==> src/rtl/reg_arb_pkg.sv <==
// Shared constants and helpers for the round-robin register-write arbiter.
package reg_arb_pkg;

    localparam int NUM_REQ_DEF = 4;
    localparam int DATA_W_DEF  = 8;
    localparam int MAX_REQ     = 8;

    // A single requester would still need a 1-bit owner field.
    function automatic int own_w(input int n);
        return (n <= 1) ? 1 : $clog2(n);
    endfunction

    function automatic logic [MAX_REQ-1:0] onehot(input int idx);
        logic [MAX_REQ-1:0] v;
        v      = '0;
        v[idx] = 1'b1;
        return v;
    endfunction

endpackage

==> src/rtl/rr_pick.sv <==
// Combinational rotated-priority scan: first set req bit starting at ptr, wrapping.
module rr_pick
    import reg_arb_pkg::*;
#(
    parameter int NUM_REQ = NUM_REQ_DEF,
    parameter int OWN_W   = own_w(NUM_REQ)
) (
    input  logic [NUM_REQ-1:0] req,
    input  logic [OWN_W-1:0]   ptr,
    output logic               any,
    output logic [OWN_W-1:0]   winner
);

    int   idx;
    logic found;

    // Modulo is done by subtraction so idx never leaves 0..NUM_REQ-1.
    always_comb begin
        any    = |req;
        winner = '0;
        found  = 1'b0;
        idx    = 0;
        for (int k = 0; k < NUM_REQ; k++) begin
            idx = int'(ptr) + k;
            if (idx >= NUM_REQ) idx = idx - NUM_REQ;
            if (!found && req[idx]) begin
                found  = 1'b1;
                winner = OWN_W'(idx);
            end
        end
    end

endmodule

==> src/rtl/reg_wr_arbiter.sv <==
// Round-robin arbiter that shares one DATA_W-bit register among NUM_REQ writers,
// reporting the granted requester and the last owner of the register.
module reg_wr_arbiter
    import reg_arb_pkg::*;
#(
    parameter  int NUM_REQ = NUM_REQ_DEF,
    parameter  int DATA_W  = DATA_W_DEF,
    localparam int OWN_W   = own_w(NUM_REQ)
) (
    input  logic                      sys_clk,
    input  logic                      sys_rst,
    input  logic                      clr,
    input  logic [NUM_REQ-1:0]        req,
    input  logic [NUM_REQ*DATA_W-1:0] wdata,
    output logic [NUM_REQ-1:0]        gnt,
    output logic [DATA_W-1:0]         Q,
    output logic                      q_valid,
    output logic [OWN_W-1:0]          owner
);

    logic [OWN_W-1:0]   ptr_q, ptr_d;
    logic [NUM_REQ-1:0] gnt_q, gnt_d;
    logic [DATA_W-1:0]  q_q, q_d;
    logic [OWN_W-1:0]   owner_q, owner_d;
    logic               vld_q, vld_d;

    logic               any;
    logic [OWN_W-1:0]   win;
    logic [DATA_W-1:0]  win_data;

    rr_pick #(
        .NUM_REQ (NUM_REQ),
        .OWN_W   (OWN_W)
    ) u_pick (
        .req    (req),
        .ptr    (ptr_q),
        .any    (any),
        .winner (win)
    );

    assign win_data = wdata[int'(win)*DATA_W +: DATA_W];

    // clr outranks any request: the register empties and nobody is granted.
    always_comb begin
        ptr_d   = ptr_q;
        gnt_d   = '0;
        q_d     = q_q;
        owner_d = owner_q;
        vld_d   = vld_q;
        if (clr) begin
            q_d   = '0;
            vld_d = 1'b0;
        end else if (any) begin
            gnt_d   = NUM_REQ'(onehot(int'(win)));
            q_d     = win_data;
            owner_d = win;
            vld_d   = 1'b1;
            ptr_d   = (int'(win) == NUM_REQ - 1) ? '0 : win + 1'b1;
        end
    end

    always_ff @(posedge sys_clk or posedge sys_rst) begin
        if (sys_rst) begin
            ptr_q   <= '0;
            gnt_q   <= '0;
            q_q     <= '0;
            owner_q <= '0;
            vld_q   <= 1'b0;
        end else begin
            ptr_q   <= ptr_d;
            gnt_q   <= gnt_d;
            q_q     <= q_d;
            owner_q <= owner_d;
            vld_q   <= vld_d;
        end
    end

    assign gnt     = gnt_q;
    assign Q       = q_q;
    assign q_valid = vld_q;
    assign owner   = owner_q;

endmodule
==> config.mk <==
export PLATFORM = asap7
export DESIGN_NAME = reg_wr_arbiter
export DESIGN_NICKNAME = d
export VERILOG_FILES = /design/src/rtl/reg_arb_pkg.sv /design/src/rtl/rr_pick.sv /design/src/rtl/reg_wr_arbiter.sv
export SDC_FILE = /design/constraint.sdc
export NUM_CORES = 1
export LEC_CHECK = 0
export BUFFER_PORTS_ARGS = -buffer_cell BUFx4_ASAP7_75t_R
export CAP_MARGIN = 25
export CORE_ASPECT_RATIO = 0.6
export CORE_MARGIN = 0.75
export CORE_UTILIZATION = 45
export CORNER = TC
export CTS_CLUSTER_DIAMETER = 20
export DETAILED_ROUTE_END_ITERATION = 6
export GPL_TIMING_DRIVEN = 0
export PLACE_DENSITY_LB_ADDON = 0.2
export SLEW_MARGIN = 20
export SYNTH_ARGS = -nofsm -noshare
export SYNTH_HDL_FRONTEND = slang
export SYNTH_SLANG_ARGS = --single-unit
==> constraint.sdc <==
# times in ps, capacitances in fF
create_clock -name sys_clk -period 240 [get_ports sys_clk]
set_clock_uncertainty 15 [all_clocks]
set_input_delay 48 -clock sys_clk [delete_from_list [all_inputs] [get_ports sys_clk]]
set_output_delay 48 -clock sys_clk [all_outputs]
set_load 3 [all_outputs]
==> out/metrics.cfg, run 1 <==
[yosys]
synthXorXnorAreaFrac_pct = 0.941
synth_compound_area_share_pct = 35.1
syn_area_sq_um = 17.0
yosys.area_share.simple_pct = 15.1
synthAdderAreaFrac_pct = 0
ys_ff_latch = 17
yosysWarnings = 1
yosys-top-cells-area = DFFASRHQNx1, AO22x1, OA211x2
yosysTopAreaCell = DFFASRHQNx1
syn_avg_cell_area_sq_um = 0.137
synth_cell_types = 29
synth_top_area_share_pct = 37.8
synth-seq-area-share_pct = 37.8
synth_comb_area_leader = compound AO/OA/AOI/OAI gates
synth_cells = 124

[global_route]
grt_pass1_vias = 1508
gr-total-overflow = 0
grt_pass1_wl_um = 650
grt_max_degree = 18
track_usage_pct = 8.93

[placement]
dpl-instance-area_sq_um = 24.3
place_congestion = 0.542
dp.cells = 227
dp_hpwl_um = 311
io_buffers = 53

[floorplanning]
design.core.area_sq_um = 36.4
die_x_um = 9.45
initial_core_util_pct = 46.8
dieHeight_um = 6.27
die-area_sq_um = 59.2
ios = 54
rows = 17

[sta]
tightest_slew_ps = 148
period_needed_ps = 274
fin_crit_sh_pct = 114
hold_viol = 0
final-setup-viol-count = 15
maxSlewHeadroom_pct = 53.9
maxSlewViolCount = 0
hold_ws_ps = 4.67
rsz0062_at_grt = yes
setup_ws_ps = -33.5
timing.fmax_mhz = 3660

[final_layout]
drive_above_1_share_pct = 53.2
postLayoutCellArea_sq_um = 25.4
layout.nets = 243
utilization_pct = 69.7
mostFrequentLayoutCells = BUFx4, INVx1, DFFASRHQNx1, TIEHIx1, AO22x1
n_antenna_cell = 0
final_cells = 237
area_growth_pct = 48.9
layout_commonest_cell = BUFx4

[clocking]
cts.clk_slew.worst_paths_ps = 31
root_buffer = BUFx2
cts.sinks = 17
clk_latency_ps = 45
clk_path_buf_depth = 2
cts_made_buffers = 3
htreeDepth = 1
cts_tree = built

[setup_path]
end_kind = flip-flop
startpoint_type = flip-flop
worstSetupPathType = flip-flop to flip-flop
critPathMaxFanout = 10
worstPathRequired_ps = 255
arrival_ps = 288

[power]
ir_worst_vdd_v = 0.00513
power_uw = 453
seqPwrFrac_pct = 26.3
p_int_uw = 288
p_leak_uw = 0.0197
clkPwrFrac_pct = 12.7
power_density_nw_per_um2 = 17900
combPwrFrac_pct = 61.0
switching_share_pct = 36.6
p_switching_uw = 166

[status]
violations = negative setup slack
outcome = finished, violations left

[routing]
wl_m2_um = 144
dr.first_iter.drc_count = 26
via_count = 1543
routed_wl_um = 401
final_antenna_net_count = 0
dr.pass1.iters = 2
drcViolationCount = 0
routed-wl-m4_um = 55
vias_per_cell = 6.51
m3_length_um = 178
wl_per_cell_um = 1.69

[hold_path]
hold_class = input pin to flip-flop

[run]
cap_violations = 0

==> cell usage after synthesis, drive strengths merged <==
| cell | number |
|---|---|
| DFFASRHQN | 17 |
| OAI21 | 1 |
| AO221 | 8 |
| AND3 | 3 |
| NAND2 | 2 |
| AOI21 | 2 |
| XNOR2 | 1 |
| TIEHI | 1 |
| OA211 | 9 |
| INV | 23 |
| OR2 | 3 |
| OA21 | 2 |
| OR4 | 1 |
| AO211 | 1 |
| AND2 | 11 |
| AND4 | 1 |
| AOI221 | 1 |
| NOR2 | 7 |
| AO32 | 1 |
| AO21 | 8 |
| BUF | 7 |
| AO22 | 14 |
==> through the flow <==
step / setup WS, ps / TNS [ps]
floorplan: -25.6 / -196
global placement: -46.2 / -451
detailed placement: -47.4 / -472
CTS: -32.0 / -317
global route: -40.1 / -420
finish: -33.5 / -341
==> registers in the layout (all words and copies together) (netlist names) <==
name,flops
gnt,4
ptr_q,2
owner,2
q_valid,1
Q,8
==> cells by family (layout without fill, tap and decap cells) <==
family	after synthesis	in the layout
buffers and inverters	30	92
and+or+nand+nor	28	29
other	1	17
AOI/OAI and AO/OA	47	47
xor gates and xnor gates	1	1
DFF	17	17
==> final cells by class <==
class                   count  area [sq um]
fillers                   184          11.1
multi-input cells          77          8.97
flip-flops and latches     17          6.44
repair buffers             58          5.85
inverters                  23          1.08
well taps                  34         0.991
plain buffers               7         0.889
tie cells                  17         0.744
clock buffers               4         0.423
==> critical path, stage by stage, from the launching register on <==
cell,delay [ps]
DFFASRHQNx1,79
NAND2x1,16
OA211x2,42
BUFx6f,24
OA21x2,30
XNOR2x2,31
OA21x2,20
==> metal layers <==
layer	vias to the layer above	share of wire (%)	track usage (%)
M1	580	-	-
M2	803	36	19.0
M3	131	44	17.8
M4	29	14	3.81
M5	0	5.5	3.14
M6	0	0	0
M7	-	0	0
==> worst paths after layout <==
kind	startpoint	cells after the start	endpoint	slack, ps
setup / recovery	ptr_q[0]$_DFFE_PP0P_	6	ptr_q[1]$_DFFE_PP0P_	-34
hold / removal	clr	2	q_valid$_DFFE_PP0P_	5
setup reg to reg	ptr_q[0]$_DFFE_PP0P_	6	ptr_q[1]$_DFFE_PP0P_	-34
hold reg to reg	q_valid$_DFFE_PP0P_	1	q_valid$_DFFE_PP0P_	43
max in group asynchronous	sys_rst	2	Q[2]$_DFFE_PP0P_	156
min in group asynchronous	sys_rst	2	Q[3]$_DFFE_PP0P_	24
==> timing repair <==
action                                  4_1_cts  5_1_grt
pin swaps                                     6        6
gates cloned                                  1        0
setup buffers                                 5        0
hold buffers                                  0        0
endpoints found under the setup margin       16       16
resized for setup                             4        0
==> power groups by stage <==
stage	clock [uW]	combinational, uW	sequential [uW]
global route	60.9	288	121
detailed placement	0	250	123
finish	57.4	276	119
global placement	0	247	123
floorplan	0	179	120
CTS	57.9	275	119
No activity file was read; power rests on OpenSTA's default activity.
==> run 2: changes to the inputs <==
CORE_UTILIZATION = 49   (was 45)
HOLD_SLACK_MARGIN = 5.0   (was unset)
PLACE_DENSITY = 0.85   (was unset)
PLACE_DENSITY_LB_ADDON = unset   (was 0.2)
clock period = 270 ps   (was 240 ps; I/O delays follow)
==> run 2 against run 1 <==
Cell area decreased by 1.4%. Maximum frequency is 2.2% higher. First-iteration DRC count increased by 58%. Via count is 2.6% lower. Combinational power decreased by 13%. Sequential share of layout area rose by 0.37 points. Largest cell class unchanged. Die area decreased by 6.6%. Worst setup slack improved by 36 ps. The flow now finishes without violations. Non-clock buffer count decreased by 2. Final cell count down 2.1%. Clock power decreased by 12%.
==> out/metrics.cfg, run 2 (synthesized netlist as in run 1, its figures left out) <==
[floorplanning]
initial_core_util_pct = 52.2
ios = 54
rows = 16
die_x_um = 9.11
design.core.area_sq_um = 32.7
dieHeight_um = 6.07
die-area_sq_um = 55.3

[clocking]
htreeDepth = 1
ctsHoldBuffers = 0
clk_latency_ps = 45
cts.sinks = 17
cts.clk_slew.worst_paths_ps = 30
cts_made_buffers = 3
cts_tree = built
clk_path_buf_depth = 2
root_buffer = BUFx2

[setup_path]
critPathMaxFanout = 9
slowest_delay_ps = 70
timing.rr.start = ptr_q[1]$_DFFE_PP0P_
worstPathCellList = INVx2 -> AO211x2 -> AO32x1 -> BUFx3 -> AND2x2 -> AO221x2
cp_slowest_cell = DFFASRHQNx1
worstPathRequired_ps = 284
reg2regPathDepth = 6
end_kind = flip-flop
startpoint_type = flip-flop
reg2reg_setup_slack_ps = 2
r2r_end = Q[2]$_DFFE_PP0P_
worstSetupPathType = flip-flop to flip-flop
crit_family = compound AO/OA/AOI/OAI gates
path_depth = 6
critical_path_buf_inv_count = 2
arrival_ps = 281

[hold_path]
hold_depth = 2
whs_endpoint = q_valid$_DFFE_PP0P_
hold_class = input pin to flip-flop
hold_start = clr

[final_layout]
mostFrequentLayoutCells = BUFx4, INVx1, DFFASRHQNx1, TIEHIx1, AND2x2
n_antenna_cell = 0
multi_input_area_sq_um = 8.82
seq_area_sq_um = 6.44
largest_reg_flops = 8
drive_above_1_share_pct = 54.5
layout.nets = 240
layout_commonest_cell = BUFx4
area_growth_pct = 46.8
n_fill_cell = 178

[routing]
final_antenna_net_count = 0
routed_wl_um = 399
vias_per_cell = 6.48
dr.pass1.iters = 4
wl_per_cell_um = 1.72
dr.first_iter.drc_count = 41
drcViolationCount = 0
via_count = 1503

[power]
clkPwrFrac_pct = 12.8
power_density_nw_per_um2 = 15900
ir_worst_vdd_v = 0.00390
p_leak_uw = 0.0195
seqPwrFrac_pct = 26.7
combPwrFrac_pct = 60.5
switching_share_pct = 36.4
p_int_uw = 253
p_switching_uw = 144

[run]
cap_violations = 0

[sta]
hold_viol = 0
fin_tns_setup_ps = 0
maxSlewViolCount = 0
tightest_slew_ps = 148
period_needed_ps = 268
setup_ws_ps = 2.42
maxSlewHeadroom_pct = 53.7
timing.fmax_mhz = 3740
final-setup-viol-count = 0
fin_crit_sh_pct = 99.1
rsz0062_at_grt = yes

[global_route]
grt_pass1_wl_um = 626
grt_max_degree = 18
gr-total-overflow = 0
grt_pass1_vias = 1448
track_usage_pct = 9.20

[placement]
io_buffers = 53
place_congestion = 0.538
place_ws_ps = -19.6
dp_hpwl_um = 326

[status]
outcome = completed

[run 2: how the worst max path moves through the flow]
stage                    startpoint          endpoint  slack (ps)
3_3_place_gp                 req[2]  Q[3]$_DFFE_PP0P_         -16
6_report       ptr_q[1]$_DFFE_PP0P_  Q[2]$_DFFE_PP0P_           2
2_1_floorplan  ptr_q[0]$_DFFE_PP0P_  Q[3]$_DFFE_PP0P_           4
3_5_place_dp                 req[2]  Q[3]$_DFFE_PP0P_         -20
5_1_grt        ptr_q[0]$_DFFE_PP0P_  Q[2]$_DFFE_PP0P_          -2
4_1_cts        ptr_q[0]$_DFFE_PP0P_  Q[3]$_DFFE_PP0P_           1
[run 2: worst reg2reg max path, stage by stage (launching register included)]
cell and delay, ps:
DFFASRHQNx1 70, INVx2 18, AO211x2 30, AO32x1 25
BUFx3 28, AND2x2 31, AO221x2 34
[run 2: layout make-up]
type / count / area share [%]
multi-input combinational: 76 / 35.3
sequential: 17 / 25.8
timing repair buffer: 56 / 22.9
inverter: 23 / 4.31
tap: 32 / 3.73
buffer: 7 / 3.38
tie: 17 / 2.97
clock buffer: 4 / 1.69
[run 2: layer usage]
layer,track usage [%],vias up,wire length [um]
M3,17.1,110,171
M5,3.59,0,24
M6,0,0,0
M2,22.0,796,155
M1,-,573,-
M4,2.48,24,47
M7,0,-,0
[run 2: power by group through the flow]
stage / registers (uW) / clock network [uW] / logic [uW]
after floorplan: 107 / 0 / 157
after global placement: 108 / 0 / 217
after detailed placement: 109 / 0 / 220
after CTS: 106 / 51.5 / 233
after global routing: 107 / 53.4 / 250
final: 106 / 50.7 / 240
[run 2: metrics by stage]
stage	instances	instance area [sq um]	utilization, %	hold WS [ps]	total power (uW)
after floorplan	140	17.7	-	33.6	264
after global placement	225	24.1	73.8	42.7	325
after detailed placement	225	24.1	73.8	43.9	329
after CTS	232	24.9	76.2	8.18	390
after global routing	232	25.0	76.6	7.26	411
final	232	25.0	76.6	8.78	397
[run 2: timing repair]
action | 4_1_cts | 5_1_grt
resized for setup | 1 | 6
setup buffers | 3 | 0
endpoints found under the setup margin | 9 | 9
pin swaps | 1 | 6
==> run 3: changes to the inputs <==
CELL_PAD_IN_SITES_DETAIL_PLACEMENT = 0   (was unset)
CELL_PAD_IN_SITES_GLOBAL_PLACEMENT = 1   (was unset)
CORE_UTILIZATION = 37   (was 49)
PLACE_DENSITY = unset   (was 0.85)
PLACE_DENSITY_LB_ADDON = 0.1   (was unset)
==> run 3 against run 2 <==
The flow now finishes with violations (negative setup slack). Sequential power barely moved. Final cell count grew 3.0%. Combinational power about the same. Worst hold slack lost 1.1 ps. Register-to-register slack lost 11 ps. Global-route usage is 1.8 points lower. Maximum frequency is 3.8% lower. Total power grew 0.44%. Routed wire length up 3.8%. Sequential cell count is the same. Highest routed layer unchanged.
==> out/metrics.cfg, run 3 (synthesized netlist as in run 1, its figures left out) <==
[final_layout]
final_cells = 239
utilization_pct = 56.3
n_fill_cell = 243
layout.nets = 241
drive_above_1_share_pct = 53.2
mostFrequentLayoutCells = BUFx4, INVx1, DFFASRHQNx1, TIEHIx1
largest_reg_flops = 8
area_growth_pct = 48.3
n_antenna_cell = 0
layout_commonest_cell = BUFx4

[power]
power_density_nw_per_um2 = 15800
p_leak_uw = 0.0196
ir_worst_vdd_v = 0.00479
power_uw = 399

[routing]
routed_wl_um = 414
via_count = 1482
vias_per_cell = 6.20
final_antenna_net_count = 0
dr.first_iter.drc_count = 45
wl_per_cell_um = 1.73
dr.pass1.iters = 4
drcViolationCount = 0

[clocking]
htreeDepth = 1
cts_made_buffers = 3
clk_latency_ps = 46
cts.clk_slew.worst_paths_ps = 32
cts.sinks = 17
root_buffer = BUFx2
clk_path_buf_depth = 2
cts_tree = built

[floorplanning]
ios = 54
rows = 19
design.core.area_sq_um = 44.9
die_x_um = 10.3
initial_core_util_pct = 38.0
die-area_sq_um = 69.3
dieHeight_um = 6.76

[hold_path]
whs_endpoint = q_valid$_DFFE_PP0P_
hold_class = input pin to flip-flop
hold_start = clr
hold_depth = 2

[setup_path]
reg2reg_setup_slack_ps = -8
worstPathRequired_ps = 285
timing.rr.start = ptr_q[0]$_DFFE_PP0P_
worstSetupPathType = flip-flop to flip-flop
critPathMaxFanout = 10
reg2regPathDepth = 6
arrival_ps = 294
startpoint_type = flip-flop
r2r_end = Q[2]$_DFFE_PP0P_
end_kind = flip-flop

[sta]
hold_viol = 0
maxSlewHeadroom_pct = 54.1
period_needed_ps = 278
fin_crit_sh_pct = 103
setup_ws_ps = -8.14
final-setup-viol-count = 9
rsz0062_at_grt = yes
maxSlewViolCount = 0
tightest_slew_ps = 147
timing.fmax_mhz = 3600

[placement]
dp_hpwl_um = 320
io_buffers = 53
place_congestion = 0.549
dp.cells = 231

[global_route]
grt_pass1_wl_um = 644
track_usage_pct = 7.44
grt_max_degree = 18
gr-total-overflow = 0
grt_pass1_vias = 1442

[run]
cap_violations = 0

[status]
violations = negative setup slack
outcome = finished, violations left

## run 3: cell types whose count changed in the layout (fill, tap and decap cells not counted)
| cell | change |
|---|---|
| AO22x2 | -3 |
| AO22x1 | +3 |
| BUFx2 | +1 |
| AND2x2 | -1 |
| AND2x4 | +1 |
## run 3: report_power, final
part           total [uW]  leakage [uW]  internal (uW)  switching [uW]
clock network        52.1      0.000512           27.0            25.1
registers             107       0.00277           92.8            14.2
logic                 240        0.0163            133             107
total                 399        0.0196            253             146
## run 3: stage by stage
stage / cell area [sq um] / setup TNS, ps / setup WS [ps] / hold WS [ps]
after CTS: 25.1 / -45.0 / -7.31 / 6.37
after global placement: 24.3 / -161 / -22.3 / 42.7
after detailed placement: 24.3 / -175 / -23.5 / 43.8
after global routing: 25.3 / -137 / -17.2 / 5.47
after floorplan: 17.7 / 0 / 3.77 / 33.6
final: 25.3 / -52.6 / -8.14 / 7.68
## run 3: critical path: stages (launching register included)
cell         delay (ps)
DFFASRHQNx1          82
NAND2x1              26
OA211x2              35
BUFx6f               22
OR2x6                26
AO22x1               23
AO221x2              30
## run 3: layout make-up
| cell class | instances | area, sq um | share of cell area (%) |
|---|---|---|---|
| plain buffers | 7 | 0.831 | 3.29 |
| clock buffers | 4 | 0.423 | 1.67 |
| multi-input cells | 76 | 8.84 | 34.9 |
| well taps | 38 | 1.11 | 4.38 |
| flip-flops and latches | 17 | 6.44 | 25.5 |
| tie cells | 17 | 0.744 | 2.94 |
| repair buffers | 57 | 5.82 | 23.0 |
| inverters | 23 | 1.08 | 4.27 |
## run 3: worst max path at each step
stage | from | end | slack (ps) | cells past startpoint
after floorplan | ptr_q[0]$_DFFE_PP0P_ | Q[3]$_DFFE_PP0P_ | 4 | 6
after global placement | req[2] | Q[3]$_DFFE_PP0P_ | -22 | 7
after detailed placement | req[2] | Q[3]$_DFFE_PP0P_ | -23 | 7
after CTS | ptr_q[0]$_DFFE_PP0P_ | Q[2]$_DFFE_PP0P_ | -7 | 6
after global routing | ptr_q[0]$_DFFE_PP0P_ | Q[5]$_DFFE_PP0P_ | -17 | 6
final | ptr_q[0]$_DFFE_PP0P_ | Q[2]$_DFFE_PP0P_ | -8 | 6
## run 3: metal layers
| metal | vias to the layer above | GRT usage (%) | wire length [um] |
|---|---|---|---|
| M1 | 575 | - | - |
| M2 | 779 | 16.1 | 166 |
| M3 | 96 | 15.1 | 188 |
| M4 | 32 | 3.08 | 38 |
| M5 | 0 | 1.92 | 20 |
| M6 | 0 | 0 | 0 |
| M7 | - | 0 | 0 |
## run 3: what timing repair did
| action | 4_1_cts | 5_1_grt |
|---|---|---|
| gates resized for setup | 4 | 0 |
| setup endpoints to repair | 11 | 11 |
| pin swaps | 4 | 0 |
| setup buffers | 2 | 2 |
| hold endpoints to repair | 0 | 0 |
| hold buffers | 0 | 0 |
